This run uses the IHP SG13G2 PDK with a modified .lib file. The gates' delay, capacitance and power values were changed, so the results differ from those of the original IHP SG13G2. The other PDK files (.lef, .gds, wire RC) are unchanged.

## config.mk

```make
export PLATFORM = ihp-sg13g2
export DESIGN_NAME = regfile_wb_arbiter
export DESIGN_NICKNAME = d
export VERILOG_FILES = /design/src/rtl/wb_pkg.sv /design/src/rtl/wb_fifo.sv /design/src/rtl/regfile_wb_arbiter.sv
export SDC_FILE = /design/constraint.sdc
export NUM_CORES = 1
export LEC_CHECK = 0
export CORE_MARGIN = 20
export CORE_UTILIZATION = 45
export CTS_CLUSTER_DIAMETER = 60
export DETAILED_ROUTE_END_ITERATION = 10
export DONT_BUFFER_PORTS = 1
export LIB_FILES = /design/modified/sg13g2_stdcell_typ_1p20V_25C.lib
export PLACE_DENSITY = 0.64
export RECOVER_POWER = 100
export SYNTH_ARGS = -nofsm -noshare
export SYNTH_HDL_FRONTEND = slang
export SYNTH_SLANG_ARGS = --single-unit
```

## constraint.sdc

```tcl
create_clock -name clk -period 1.54 [get_ports clk]
set_input_delay 0.154 -clock clk [delete_from_list [all_inputs] [get_ports clk]]
set_output_delay 0.154 -clock clk [all_outputs]
set_load 0.05 [all_outputs]
```

## src/rtl/wb_pkg.sv

```systemverilog
// Shared types for the register-file writeback arbiter: result entry and pending counter.
package wb_pkg;

  localparam int XLEN = 32;
  localparam int NREG = 32;
  localparam int RW   = $clog2(NREG);

  typedef struct packed {
    logic [RW-1:0]   dest;
    logic [XLEN-1:0] data;
  } wb_entry_t;

  typedef logic [1:0] pend_cnt_t;

endpackage

```

## src/rtl/wb_fifo.sv

```systemverilog
// Synchronous FIFO holding memory-unit results until they win the write port.
module wb_fifo
  import wb_pkg::*;
#(
  parameter int DEPTH = 4
) (
  input  logic                   clk,
  input  logic                   rst_n,
  input  logic                   push,
  input  wb_entry_t              push_data,
  input  logic                   pop,
  output wb_entry_t              head,
  output logic                   full,
  output logic                   empty,
  output logic [$clog2(DEPTH):0] count
);

  localparam int AW = $clog2(DEPTH);
  localparam logic [AW:0] FULL_CNT = DEPTH[AW:0];

  wb_entry_t       mem [DEPTH];
  logic [AW-1:0]   wr_ptr;
  logic [AW-1:0]   rd_ptr;
  logic            do_push;
  logic            do_pop;

  assign full    = (count == FULL_CNT);
  assign empty   = (count == '0);
  assign head    = mem[rd_ptr];
  assign do_pop  = pop && !empty;
  // A pop frees the slot being written, so a push into a full queue is fine then.
  assign do_push = push && (!full || do_pop);

  always_ff @(posedge clk) begin
    if (do_push) mem[wr_ptr] <= push_data;
  end

  always_ff @(posedge clk) begin
    if (!rst_n) begin
      wr_ptr <= '0;
      rd_ptr <= '0;
      count  <= '0;
    end else begin
      if (do_push) wr_ptr <= wr_ptr + 1'b1;
      if (do_pop)  rd_ptr <= rd_ptr + 1'b1;
      if (do_push && !do_pop)      count <= count + 1'b1;
      else if (!do_push && do_pop) count <= count - 1'b1;
    end
  end

endmodule

```

## src/rtl/regfile_wb_arbiter.sv

```systemverilog
// Merges ALU and memory results into one registered register-file write per cycle and
// tracks pending writes per register for decode RAW stalls.
module regfile_wb_arbiter
  import wb_pkg::*;
#(
  parameter int FIFO_DEPTH = 4,
  parameter int STARVE_LIM = 3
) (
  input  logic            clk,
  input  logic            rst_n,
  input  logic            iss_valid,
  input  logic [RW-1:0]   iss_dest,
  output logic            iss_ready,
  input  logic [RW-1:0]   src_a,
  input  logic [RW-1:0]   src_b,
  output logic            a_pending,
  output logic            b_pending,
  input  logic            alu_valid,
  output logic            alu_ready,
  input  logic [RW-1:0]   alu_dest,
  input  logic [XLEN-1:0] alu_data,
  input  logic            mem_valid,
  output logic            mem_ready,
  input  logic [RW-1:0]   mem_dest,
  input  logic [XLEN-1:0] mem_data,
  output logic            wb_load,
  output logic [RW-1:0]   wb_dest,
  output logic [XLEN-1:0] wb_data
);

  localparam int QW = $clog2(FIFO_DEPTH) + 1;
  localparam int SW = $clog2(STARVE_LIM + 1);
  localparam logic [QW-1:0] Q_MAX = FIFO_DEPTH[QW-1:0];
  localparam logic [SW-1:0] S_MAX = STARVE_LIM[SW-1:0];

  wb_entry_t       q_head;
  wb_entry_t       mem_entry;
  wb_entry_t       win;
  logic            q_full;
  logic            q_empty;
  logic [QW-1:0]   q_count;
  logic            q_wins;
  logic            has_win;
  logic [SW-1:0]   starve;
  pend_cnt_t       cnt [NREG];
  logic [NREG-1:0] inc_vec;
  logic [NREG-1:0] dec_vec;

  assign mem_entry = '{dest: mem_dest, data: mem_data};
  assign mem_ready = (q_count < Q_MAX);

  wb_fifo #(.DEPTH(FIFO_DEPTH)) u_fifo (
    .clk       (clk),
    .rst_n     (rst_n),
    .push      (mem_valid && mem_ready),
    .push_data (mem_entry),
    .pop       (q_wins),
    .head      (q_head),
    .full      (q_full),
    .empty     (q_empty),
    .count     (q_count)
  );

  // Queue takes priority when it cannot accept more or has lost too often.
  assign q_wins    = !q_empty && (q_full || (starve == S_MAX) || !alu_valid);
  assign alu_ready = rst_n && alu_valid && !q_wins;
  assign has_win   = alu_ready || q_wins;
  assign win       = q_wins ? q_head : '{dest: alu_dest, data: alu_data};

  always_ff @(posedge clk) begin
    if (!rst_n) begin
      wb_load <= 1'b0;
      wb_dest <= '0;
      wb_data <= '0;
      starve  <= '0;
    end else begin
      wb_load <= has_win && (win.dest != '0);
      if (has_win) begin
        wb_dest <= win.dest;
        wb_data <= win.data;
      end
      if (q_empty || q_wins)  starve <= '0;
      else if (starve != S_MAX) starve <= starve + 1'b1;
    end
  end

  assign iss_ready = rst_n && ((iss_dest == '0) || (cnt[iss_dest] != 2'd3) ||
                               (wb_load && (wb_dest == iss_dest)));

  // The write landing this cycle is forwarded by the register file, so it no longer pends.
  assign a_pending = (src_a != '0) &&
                     (cnt[src_a] > ((wb_load && (wb_dest == src_a)) ? 2'd1 : 2'd0));
  assign b_pending = (src_b != '0) &&
                     (cnt[src_b] > ((wb_load && (wb_dest == src_b)) ? 2'd1 : 2'd0));

  always_comb begin
    inc_vec = '0;
    dec_vec = '0;
    if (iss_valid && iss_ready && (iss_dest != '0)) inc_vec[iss_dest] = 1'b1;
    if (wb_load) dec_vec[wb_dest] = 1'b1;
  end

  always_ff @(posedge clk) begin
    if (!rst_n) begin
      for (int r = 0; r < NREG; r++) cnt[r] <= '0;
    end else begin
      for (int r = 0; r < NREG; r++) begin
        if (inc_vec[r] && !dec_vec[r])
          cnt[r] <= cnt[r] + 2'd1;
        else if (dec_vec[r] && !inc_vec[r] && (cnt[r] != 2'd0))
          cnt[r] <= cnt[r] - 2'd1;
      end
    end
  end

  pend_underflow: assert property (@(posedge clk) disable iff (!rst_n)
    wb_load |-> ((cnt[wb_dest] != 2'd0) || inc_vec[wb_dest]));

endmodule

```

## ihp-sg13g2_excerpts/config.mk

```make
# Some lines of ihp-sg13g2/config.mk
# The design's config.mk overrides what is set with ?=.
export DONT_USE_CELLS += \
sg13g2_lgcp_1 \
sg13g2_sighold \
sg13g2_slgcp_1 \
sg13g2_dfrbp_2
export CORE_MARGIN ?= 17.5
export PLACE_DENSITY ?= 0.65
export MIN_ROUTING_LAYER    ?= Metal2
export MAX_ROUTING_LAYER    ?= Metal5
```

## ihp-sg13g2_excerpts/tech.lef

```lef
# Some lines of ihp-sg13g2/lef/sg13g2_tech.lef
LAYER Metal2
  TYPE ROUTING ;
  DIRECTION VERTICAL ;
  PITCH 0.48 ;
  WIDTH 0.20 ;
END Metal2
LAYER Metal3
  TYPE ROUTING ;
  DIRECTION HORIZONTAL ;
  PITCH 0.42 ;
  WIDTH 0.20 ;
END Metal3
LAYER Metal4
  TYPE ROUTING ;
  DIRECTION VERTICAL ;
  PITCH 0.48 ;
  WIDTH 0.20 ;
END Metal4
LAYER Metal5
  TYPE ROUTING ;
  DIRECTION HORIZONTAL ;
  PITCH 0.42 ;
  WIDTH 0.20 ;
END Metal5
# Some lines of ihp-sg13g2/lef/sg13g2_stdcell.lef
SITE CoreSite
  CLASS CORE ;
  SIZE 0.48 BY 3.78 ;
END CoreSite
```

## ihp-sg13g2_excerpts/setRC.tcl

```tcl
# Some lines of ihp-sg13g2/setRC.tcl
# kohm/um and pF/um, for estimates until the routed wires are extracted.
set_layer_rc -layer Metal2 -resistance 2.53519E-03 -capacitance 1.69121E-04
set_layer_rc -layer Metal3 -resistance 1.54329E-03 -capacitance 1.82832E-04
set_layer_rc -layer Metal4 -resistance 6.31424E-04 -capacitance 1.66454E-04
set_layer_rc -layer Metal5 -resistance 6.84051E-04 -capacitance 8.57431E-05
set_wire_rc -signal -resistance 2.07259E-03 -capacitance 1.73072E-04
set_wire_rc -clock -resistance 2.48603E-03 -capacitance 1.44812E-04
```

## ihp-sg13g2_excerpts/modified/cells.lib

```liberty
/* modified .lib: these are not the original PDK's values */
/* Excerpt of the modified library that the flow read. Cells: for some kinds of gate, the type with
   the most total area after synthesis. It also covers part of the worst setup path after layout.
   Some of that path's arcs have their delay table, with only the index points near the path's slews
   and loads. Of an arc's conditions, only those that set its delay on the path are kept. The other
   tables are samples, cut to their first index points. Other cells, attributes and tables are
   omitted. */
/* /design/modified/sg13g2_stdcell_typ_1p20V_25C.lib (modified) */
library (sg13g2_stdcell_typ_1p20V_25C) {
  delay_model : table_lookup;
  capacitive_load_unit (1,pf);
  leakage_power_unit : "1pW";
  time_unit : "1ns";
  voltage_unit : "1V";
  nom_voltage : 1.2;
  power_lut_template (POWER_7x7ds1) {
    variable_1 : input_transition_time;
    variable_2 : total_output_net_capacitance;
  }
  lu_table_template (TIMING_DELAY_7x7ds1) {
    variable_1 : input_net_transition;
    variable_2 : total_output_net_capacitance;
  }
  power_lut_template (passive_POWER_7x1ds1) {
    variable_1 : input_transition_time;
  }
  cell (sg13g2_a21oi_1) {
    area : 9.072;
    cell_leakage_power : 89.2921;
    pin (Y) {
      direction : "output";
      function : "!((A1*A2)+B1)";
      timing () {
        related_pin : "A2";
        timing_sense : negative_unate;
        timing_type : combinational;
        cell_fall (TIMING_DELAY_7x7ds1) {
          index_1 ("0.0186, 0.0966, 0.174");
          index_2 ("0.001, 0.0234, 0.039");
          values ( \
            "0.0341066, 0.10783, 0.157757", \
            "0.0565697, 0.136955, 0.187297", \
            "0.0713356, 0.16218, 0.214548" \
          );
        }
      }
    }
    pin (A1) {
      direction : "input";
      capacitance : 0.00271253;
    }
    pin (A2) {
      direction : "input";
      capacitance : 0.00274454;
    }
    pin (B1) {
      direction : "input";
      capacitance : 0.00259046;
    }
  }
  cell (sg13g2_and2_1) {
    area : 9.072;
    cell_leakage_power : 105.96;
    pin (X) {
      direction : "output";
      function : "(A*B)";
      timing () {
        related_pin : "A";
        timing_sense : positive_unate;
        timing_type : combinational;
        cell_rise (TIMING_DELAY_7x7ds1) {
          index_1 ("0.0186, 0.0966");
          index_2 ("0.001, 0.0234, 0.039");
          values ( \
            "0.0716013, 0.145889, 0.193088", \
            "0.106366, 0.181705, 0.228822" \
          );
        }
      }
    }
    pin (A) {
      direction : "input";
      capacitance : 0.0031782;
    }
    pin (B) {
      direction : "input";
      capacitance : 0.00317015;
    }
  }
  cell (sg13g2_buf_1) {
    area : 7.2576;
    cell_leakage_power : 144.515;
    pin (X) {
      direction : "output";
      function : "A";
      internal_power () {
        related_pin : "A";
        rise_power (POWER_7x7ds1) {
          index_1 ("0.0186, 0.0966, 0.174");
          index_2 ("0.001, 0.0234, 0.039");
          values ( \
            "0.00434296, 0.00465456, 0.00464656", \
            "0.00413672, 0.00439212, 0.00445049", \
            "0.00416559, 0.00435295, 0.0043595" \
          );
        }
      }
    }
    pin (A) {
      direction : "input";
      capacitance : 0.00201442;
    }
  }
  cell (sg13g2_buf_8) {
    area : 23.5872;
    pin (X) {
      direction : "output";
      function : "A";
      timing () {
        related_pin : "A";
        timing_sense : positive_unate;
        timing_type : combinational;
        cell_rise (TIMING_DELAY_7x7ds1) {
          index_1 ("0.0186, 0.0966, 0.174, 0.3294");
          index_2 ("0.001, 0.1872, 0.312");
          values ( \
            "0.064251, 0.148018, 0.198465", \
            "0.10773, 0.192849, 0.243125", \
            "0.136017, 0.223394, 0.273562", \
            "0.176921, 0.26943, 0.319192" \
          );
        }
      }
    }
    pin (A) {
      direction : "input";
      capacitance : 0.00762354;
    }
  }
  cell (sg13g2_dfrbpq_1) {
    area : 48.9888;
    cell_leakage_power : 403.308;
    pin (Q) {
      direction : "output";
      function : "IQ";
      timing () {
        related_pin : "CLK";
        timing_sense : non_unate;
        timing_type : rising_edge;
        cell_rise (TIMING_DELAY_7x7ds1) {
          index_1 ("0.0186, 0.0966");
          index_2 ("0.001, 0.0234");
          values ( \
            "0.123486, 0.175029", \
            "0.153168, 0.205165" \
          );
        }
      }
    }
    pin (CLK) {
      direction : "input";
      capacitance : 0.00332362;
      internal_power () {
        rise_power (passive_POWER_7x1ds1) {
          index_1 ("0.0186, 0.0966");
          values ( \
            "0.00894791, 0.00863501" \
          );
        }
      }
    }
    pin (D) {
      direction : "input";
      capacitance : 0.00170354;
    }
    pin (RESET_B) {
      direction : "input";
      capacitance : 0.00610399;
    }
    ff (IQ,IQN) {
      clear : "RESET_B'";
      clocked_on : "CLK";
      next_state : "D";
    }
  }
  cell (sg13g2_inv_1) {
    area : 5.4432;
    cell_leakage_power : 73.7137;
    pin (Y) {
      direction : "output";
      function : "!(A)";
      timing () {
        related_pin : "A";
        timing_sense : negative_unate;
        timing_type : combinational;
        cell_rise (TIMING_DELAY_7x7ds1) {
          index_1 ("0.0186, 0.0966, 0.174");
          index_2 ("0.001, 0.0234, 0.039");
          values ( \
            "0.0222099, 0.0916887, 0.138388", \
            "0.0430201, 0.137569, 0.186129", \
            "0.053416, 0.173912, 0.228136" \
          );
        }
      }
    }
    pin (A) {
      direction : "input";
      capacitance : 0.0025807;
    }
  }
  cell (sg13g2_mux2_1) {
    area : 18.144;
    cell_leakage_power : 263.583;
    pin (X) {
      direction : "output";
      function : "(!S*A0)+(S*A1)";
      timing () {
        related_pin : "A1";
        timing_sense : positive_unate;
        timing_type : combinational;
        cell_fall (TIMING_DELAY_7x7ds1) {
          index_1 ("0.0186, 0.0966");
          index_2 ("0.001, 0.0234");
          values ( \
            "0.120272, 0.212992", \
            "0.159557, 0.253502" \
          );
        }
      }
      internal_power () {
        related_pin : "S";
        rise_power (POWER_7x7ds1) {
          index_1 ("0.0186, 0.0966, 0.174");
          index_2 ("0.001, 0.0234, 0.039");
          values ( \
            "0.00889523, 0.00926822, 0.00929517", \
            "0.00880572, 0.0091598, 0.00921703", \
            "0.00877515, 0.00905984, 0.0091202" \
          );
        }
      }
    }
    pin (A0) {
      direction : "input";
      capacitance : 0.00258591;
    }
    pin (A1) {
      direction : "input";
      capacitance : 0.00268269;
    }
    pin (S) {
      direction : "input";
      capacitance : 0.00469679;
    }
  }
  cell (sg13g2_nand3_1) {
    area : 9.072;
    pin (Y) {
      direction : "output";
      function : "!(A*B*C)";
      timing () {
        related_pin : "A";
        timing_sense : negative_unate;
        timing_type : combinational;
        cell_rise (TIMING_DELAY_7x7ds1) {
          index_1 ("0.0186, 0.0966");
          index_2 ("0.001, 0.0234, 0.039");
          values ( \
            "0.0309985, 0.108159, 0.160477", \
            "0.059646, 0.160165, 0.214166" \
          );
        }
      }
    }
    pin (A) {
      direction : "input";
      capacitance : 0.00305256;
    }
    pin (B) {
      direction : "input";
      capacitance : 0.00319006;
    }
    pin (C) {
      direction : "input";
      capacitance : 0.00315792;
    }
  }
  cell (sg13g2_nand4_1) {
    area : 10.8864;
    cell_leakage_power : 111.718;
    pin (Y) {
      direction : "output";
      function : "!(A*B*C*D)";
    }
    pin (A) {
      direction : "input";
      capacitance : 0.00304329;
    }
    pin (B) {
      direction : "input";
      capacitance : 0.00319096;
    }
    pin (C) {
      direction : "input";
      capacitance : 0.00321081;
    }
    pin (D) {
      direction : "input";
      capacitance : 0.0031793;
    }
  }
  cell (sg13g2_nor2_1) {
    area : 7.2576;
    cell_leakage_power : 128.531;
    pin (Y) {
      direction : "output";
      function : "!(A+B)";
    }
    pin (A) {
      direction : "input";
      capacitance : 0.00386166;
    }
    pin (B) {
      direction : "input";
      capacitance : 0.00370721;
    }
  }
  cell (sg13g2_nor4_1) {
    area : 10.8864;
    pin (Y) {
      direction : "output";
      function : "!(A+B+C+D)";
      timing () {
        related_pin : "B";
        timing_sense : negative_unate;
        timing_type : combinational;
        cell_fall (TIMING_DELAY_7x7ds1) {
          index_1 ("0.0966, 0.174");
          index_2 ("0.001, 0.0234");
          values ( \
            "0.06412, 0.133386", \
            "0.0840461, 0.171078" \
          );
        }
      }
    }
    pin (A) {
      direction : "input";
      capacitance : 0.00379317;
    }
    pin (B) {
      direction : "input";
      capacitance : 0.00381381;
    }
    pin (C) {
      direction : "input";
      capacitance : 0.00377486;
    }
    pin (D) {
      direction : "input";
      capacitance : 0.00359739;
    }
  }
  cell (sg13g2_o21ai_1) {
    area : 9.072;
    cell_leakage_power : 162.099;
    pin (Y) {
      direction : "output";
      function : "!((A1+A2)*B1)";
      timing () {
        related_pin : "A1";
        timing_sense : negative_unate;
        timing_type : combinational;
        cell_rise (TIMING_DELAY_7x7ds1) {
          index_1 ("0.0186, 0.0966, 0.174");
          index_2 ("0.001, 0.0234, 0.039");
          values ( \
            "0.0581521, 0.194555, 0.287956", \
            "0.082953, 0.222748, 0.316395", \
            "0.0990791, 0.246876, 0.340865" \
          );
        }
      }
    }
    pin (A1) {
      direction : "input";
      capacitance : 0.0030344;
    }
    pin (A2) {
      direction : "input";
      capacitance : 0.00300654;
    }
    pin (B1) {
      direction : "input";
      capacitance : 0.00288867;
    }
  }
  cell (sg13g2_or2_1) {
    area : 9.072;
    cell_leakage_power : 109.15;
    pin (X) {
      direction : "output";
      function : "(A+B)";
      timing () {
        related_pin : "A";
        timing_sense : positive_unate;
        timing_type : combinational;
        cell_rise (TIMING_DELAY_7x7ds1) {
          index_1 ("0.0186, 0.0966");
          index_2 ("0.001, 0.0234, 0.039");
          values ( \
            "0.0586214, 0.127235, 0.172405", \
            "0.0972716, 0.166429, 0.211655" \
          );
        }
      }
    }
    pin (A) {
      direction : "input";
      capacitance : 0.00264156;
    }
    pin (B) {
      direction : "input";
      capacitance : 0.00245792;
    }
  }
  cell (sg13g2_tiehi) {
    area : 7.2576;
    cell_leakage_power : 63.292;
    pin (L_HI) {
      direction : "output";
      function : "1";
    }
  }
  cell (sg13g2_xor2_1) {
    area : 14.5152;
    cell_leakage_power : 275.377;
    pin (X) {
      direction : "output";
      function : "(A^B)";
      timing () {
        related_pin : "B";
        timing_sense : positive_unate;
        timing_type : combinational;
        when : "!A";
        cell_rise (TIMING_DELAY_7x7ds1) {
          index_1 ("0.0186, 0.0966");
          index_2 ("0.001, 0.0234");
          values ( \
            "0.0973164, 0.264351", \
            "0.138029, 0.307887" \
          );
        }
      }
    }
    pin (A) {
      direction : "input";
      capacitance : 0.00528565;
    }
    pin (B) {
      direction : "input";
      capacitance : 0.00472476;
    }
  }
}
```

The following results are with the modified .lib, not the original.
The excerpt's cells in the synthesized netlist
Cells by type: dfrbpq_1 (number 261, area of all instances 12786.1 um^2); mux2_1 (number 232, area of all instances 4209.4 um^2); buf_1 (number 155, area of all instances 1124.9 um^2); nor2_1 (number 147, area of all instances 1066.9 um^2); a21oi_1 (number 103, area of all instances 934.4 um^2); nand4_1 (number 69, area of all instances 751.2 um^2); nand3_1 (number 44, area of all instances 399.2 um^2); o21ai_1 (number 41, area of all instances 372.0 um^2); buf_8 (number 15, area of all instances 353.8 um^2); inv_1 (number 43, area of all instances 234.1 um^2); xor2_1 (number 15, area of all instances 217.7 um^2); nor4_1 (number 18, area of all instances 196.0 um^2); and2_1 (number 17, area of all instances 154.2 um^2); or2_1 (number 12, area of all instances 108.9 um^2); tiehi (number 1, area of all instances 7.3 um^2); types not in the excerpt (21) (number 472, area of all instances 6286.1 um^2); total (number 1645, area of all instances 29202.0 um^2).

Slew, load and delay along the final worst setup path
Extracted parasitics: loads include the wires, and delays are computed at the effective capacitance, not at the whole load.

Kind: register to output. Launch clock arrival: 0.3634 ns.

Arc by arc: dfrbpq_1 (arc CLK->Q, transitions rise->rise, wire delay to the input 0.0000 ns, input transition 0.0277 ns, load capacitance 0.0149 pF, arc delay 0.1589 ns); xor2_1 (arc B->X, transitions rise->rise, wire delay to the input 0.0002 ns, input transition 0.0545 ns, load capacitance 0.0066 pF, arc delay 0.1578 ns); nor4_1 (arc B->Y, transitions rise->fall, wire delay to the input 0.0001 ns, input transition 0.1031 ns, load capacitance 0.0041 pF, arc delay 0.0755 ns); nand3_1 (arc A->Y, transitions fall->rise, wire delay to the input 0.0000 ns, input transition 0.0470 ns, load capacitance 0.0072 pF, arc delay 0.0653 ns); buf_2 (arc A->X, transitions rise->rise, wire delay to the input 0.0000 ns, input transition 0.0670 ns, load capacitance 0.0097 pF, arc delay 0.1066 ns); buf_8 (arc A->X, transitions rise->rise, wire delay to the input 0.0001 ns, input transition 0.0375 ns, load capacitance 0.0460 pF, arc delay 0.0950 ns); a21oi_1 (arc A2->Y, transitions rise->fall, wire delay to the input 0.0000 ns, input transition 0.0409 ns, load capacitance 0.0042 pF, arc delay 0.0513 ns); mux2_1 (arc A1->X, transitions fall->fall, wire delay to the input 0.0000 ns, input transition 0.0442 ns, load capacitance 0.0058 pF, arc delay 0.1530 ns); mux4_1 (arc A1->X, transitions fall->fall, wire delay to the input 0.0001 ns, input transition 0.0522 ns, load capacitance 0.0040 pF, arc delay 0.2303 ns); mux2_1 (arc A0->X, transitions fall->fall, wire delay to the input 0.0000 ns, input transition 0.0507 ns, load capacitance 0.0066 pF, arc delay 0.1600 ns); a221oi_1 (arc A1->Y, transitions fall->rise, wire delay to the input 0.0001 ns, input transition 0.0554 ns, load capacitance 0.0207 pF, arc delay 0.2317 ns); buf_8 (arc A->X, transitions rise->rise, wire delay to the input 0.0006 ns, input transition 0.2441 ns, load capacitance 0.0530 pF, arc delay 0.1791 ns).

Arrival time: 2.0302 ns. Data required time: 1.3860 ns. Path slack: -0.6442 ns.

The following results are with the modified .lib, not the original.
==> summary.txt <==
Yosys
  – Predominant post-synthesis flop cell: sg13g2_dfrbpq_1
  – Synthesis warning total: 1
  – Gate count after technology mapping: 1645
  – Synthesis-stage register bit count: 261
  – Synth Area per Inst: 17.8 um^2
  – Cell area after synthesis: 29200 um^2
  – Register area share after synthesis: 43.8%
  – Synth cell types: 36

Global routing
  – Via count of the first global-routing pass: 13500
  – Pin count of the biggest net entering global routing: 45
  – Antenna violations before repair: 0
  – First-pass GRT wire length: 96500 um
  – Overflow left after global routing: 0
  – Total routing usage reported by global routing: 9.52%

Setup path
  – Highest net fanout along the worst path: 7
  – Required time reported for the critical path endpoint: 1.39 ns
  – Worst reg2reg setup slack: -0.32 ns
  – Crit path cell chain: xor2_1 -> nor4_1 -> nand3_1 -> buf_2 -> buf_8 -> a21oi_1 -> mux2_1 -> mux4_1 -> mux2_1 -> a221oi_1 -> buf_8
  – Worst-path cell with the longest stage delay: sg13g2_mux4_1
  – Worst Reg2Reg Path Length in Cells: 12
  – Launching element type of the critical path: flip-flop
  – RR Startpoint: wb_dest[3]
  – Type of destination of the critical path: output port
  – Worst reg2reg endpoint: cnt[22][0]
  – Slowest cell delay on critical path: 0.23 ns
  – Critical setup path kind: reg2out
  – Arrival time reported for the critical path endpoint: 2.03 ns

Die
  – Io pins: 137
  – Total core area: 63500 um^2
  – Starting density of the core: 46.0%
  – Full die area: 86900 um^2
  – Vert. Die Dim: 295 um
  – Number of placement rows: 66
  – Width of the die: 295 um
  – TAP cells: 0

STA
  – Final Setup Violations: 68
  – Number of max-fanout violations in the final report: 0
  – Final critical-path share of the clock period: 142%
  – Max_slew headroom: 78.9%
  – Final critical delay including setup and external delays: 2.18 ns
  – Skew final: 0.0180 ns
  – RSZ-0062 raised after global routing: true
  – Final critical-path setup slack: -0.644 ns
  – Fmax achieved: 458 MHz
  – Slew of the pin with the lowest slew margin: 0.529 ns
  – Final slew viol count: 0
  – Worst hold slack after final layout: 0.00619 ns
  – Number of hold-slack violations in the final timing report: 0

Place
  – HPWL after DPL: 48000 um
  – Placed Area: 31800 um^2
  – IO Port Bufs: 0
  – Routability cong.: 0.556

Finish
  – Cell area after layout: 35700 um^2
  – Most common library cell in the layout ignoring fill and taps: sg13g2_tiehi
  – Net total in the final layout: 2194
  – Antenna diode count: 0
  – Ratio of cells with drive above 1 in the final layout: 10.5%
  – Highest-count cells in the layout ignoring fill and taps: 261 x sg13g2_tiehi, 256 x sg13g2_dfrbpq_1, 237 x sg13g2_buf_1
  – P&R area growth vs syn: 22.2%

Pwr
  – Worst vdd rail ir drop: 7.51 mV
  – Pwr/cell area: 578 nW/um^2
  – Static leakage power: 2180 nW
  – Total Power Consumption: 20.6 mW

Clock network
  – Worst-Skew Late Latency: 0.37 ns
  – Number of sinks on the clock net: 261
  – H-tree levels: 3
  – CTS Root Buffer Type: sg13g2_buf_8
  – Number of buffers between clock root and the deepest sink: 3
  – Clock tree from TritonCTS: built
  – Register clock-pin slew on the reported worst setup and hold paths: 0.03 ns
  – CTS buffer count: 47

Detailed routing
  – Wire length per cell: 30.2 um
  – Remaining design rule violation count: 0
  – Number of vias after detailed routing: 12900
  – Total length of routed wires: 63900 um
  – Number of DRC markers in iteration 0: 773
  – Mean number of vias per cell: 6.11
  – Number of nets with antenna violations after routing: 0
  – Iteration count of the initial detailed-routing pass: 5

Status
  – Violations in the final reports: setup timing
  – Status: finished with violations

Hold path
  – Launch point of the worst hold path: alu_valid
  – Type of the worst min-delay path: in2reg
  – Worst hold stages: 2
  – Capture endpoint of the worst hold path: wb_dest[0]

Flow run
  – # Max-Cap Violations: 0
## flip-flops by register name, summed over array words and instances, names as in the netlist, named ones only
register and flops:
wb_data 32, u_fifo.mem 148, starve 2, wb_load 1
u_fifo.rd_ptr 2, u_fifo.wr_ptr 2, cnt 64, u_fifo.count 3
wb_dest 5
## cell families (layout without fill, tap and decap cells)
kind of cell | Yosys count | count (layout) | share of synthesized area (%)
multiplexers | 284 | 284 | 21.2
other | 1 | 261 | 0.0249
flip-flops | 261 | 261 | 43.8
XOR/XNOR | 27 | 27 | 1.34
buffers and inverters | 290 | 500 | 9.09
AO/OA/AOI/OAI | 187 | 187 | 6.33
AND/OR/NAND/NOR | 595 | 595 | 18.2
## through the flow
| step | utilization, % | std cells | setup slack [ns] | TNS [ns] |
|---|---|---|---|---|
| 3_3_place_gp | 50.1 | 1975 | -0.320 | -6.48 |
| 6_report | 56.2 | 2115 | -0.644 | -16.19 |
| 4_1_cts | 55.8 | 2099 | -0.683 | -4.09 |
| 5_1_grt | 56.2 | 2115 | -0.814 | -24.39 |
| 3_5_place_dp | 50.1 | 1975 | -0.299 | -7.22 |
| 2_1_floorplan | - | 1905 | -0.298 | -0.792 |
## cells in the mapped netlist, types with 2 or more instances
cell type,number,area (um^2)
sg13g2_a21o_1,2,25.4
sg13g2_a21oi_1,103,934
sg13g2_a221oi_1,19,276
sg13g2_a22oi_1,21,228
sg13g2_and2_1,17,154
sg13g2_and3_1,6,76.2
sg13g2_and4_1,2,29.0
sg13g2_buf_1,155,1120
sg13g2_buf_16,4,181
sg13g2_buf_2,55,499
sg13g2_buf_4,18,261
sg13g2_buf_8,15,354
sg13g2_dfrbpq_1,261,12800
sg13g2_inv_1,43,234
sg13g2_mux2_1,232,4210
sg13g2_mux4_1,52,1980
sg13g2_nand2_1,96,697
sg13g2_nand2b_1,31,281
sg13g2_nand3_1,44,399
sg13g2_nand3b_1,38,483
sg13g2_nand4_1,69,751
sg13g2_nor2_1,147,1070
sg13g2_nor2b_1,49,445
sg13g2_nor2b_2,2,25.4
sg13g2_nor3_1,59,535
sg13g2_nor4_1,18,196
sg13g2_o21ai_1,41,372
sg13g2_or2_1,12,109
sg13g2_or3_1,2,25.4
sg13g2_xnor2_1,12,174
sg13g2_xor2_1,15,218
## repair_timing
action	4_1_cts	5_1_grt
endpoints found under the hold margin	170	0
hold buffers	41	0
setup buffers	20	12
setup endpoints to repair	63	67
gates resized for setup	59	36
pin swaps	44	30
## worst max-delay path by stage
stage	end	slack (ns)	start
2_1_floorplan	b_pending	-0.30	wb_dest[4]
3_3_place_gp	a_pending	-0.32	wb_dest[3]
3_5_place_dp	b_pending	-0.30	src_b[0]
4_1_cts	a_pending	-0.68	wb_dest[1]
5_1_grt	a_pending	-0.81	wb_dest[3]
6_report	b_pending	-0.64	wb_dest[0]
## power by group
part | total [mW] | switching (mW) | internal, mW
Combinational | 4.43 | 2.02 | 2.41
Sequential | 10.4 | 1.10 | 9.27
Clock | 5.84 | 2.29 | 3.54
## area by class of cell
cell class / count / area, um^2
fillers: 3328 / 27800
multi-input cells: 1093 / 13900
flip-flops and latches: 261 / 12800
repair buffers: 393 / 4540
clock buffers: 59 / 2260
tie cells: 261 / 1890
inverters: 43 / 234
clock inverters: 5 / 54.4
## routing by layer
metal	share of wire, %	wire, um	GRT usage [%]
Metal5	0.036	23	0
Metal4	4.2	2690	0.571
Metal3	45	28800	15.8
Metal2	51	32300	22.5
## critical path, delay by kind of cell (launching register included)
kind | cells | cell delay, ns
xor+xnor | 1 | 0.16
simple gates | 2 | 0.15
mux | 3 | 0.54
buf+inv | 3 | 0.39
compound gates | 2 | 0.28
flops | 1 | 0.16
Note: power is estimated with default switching activity, not from simulation.
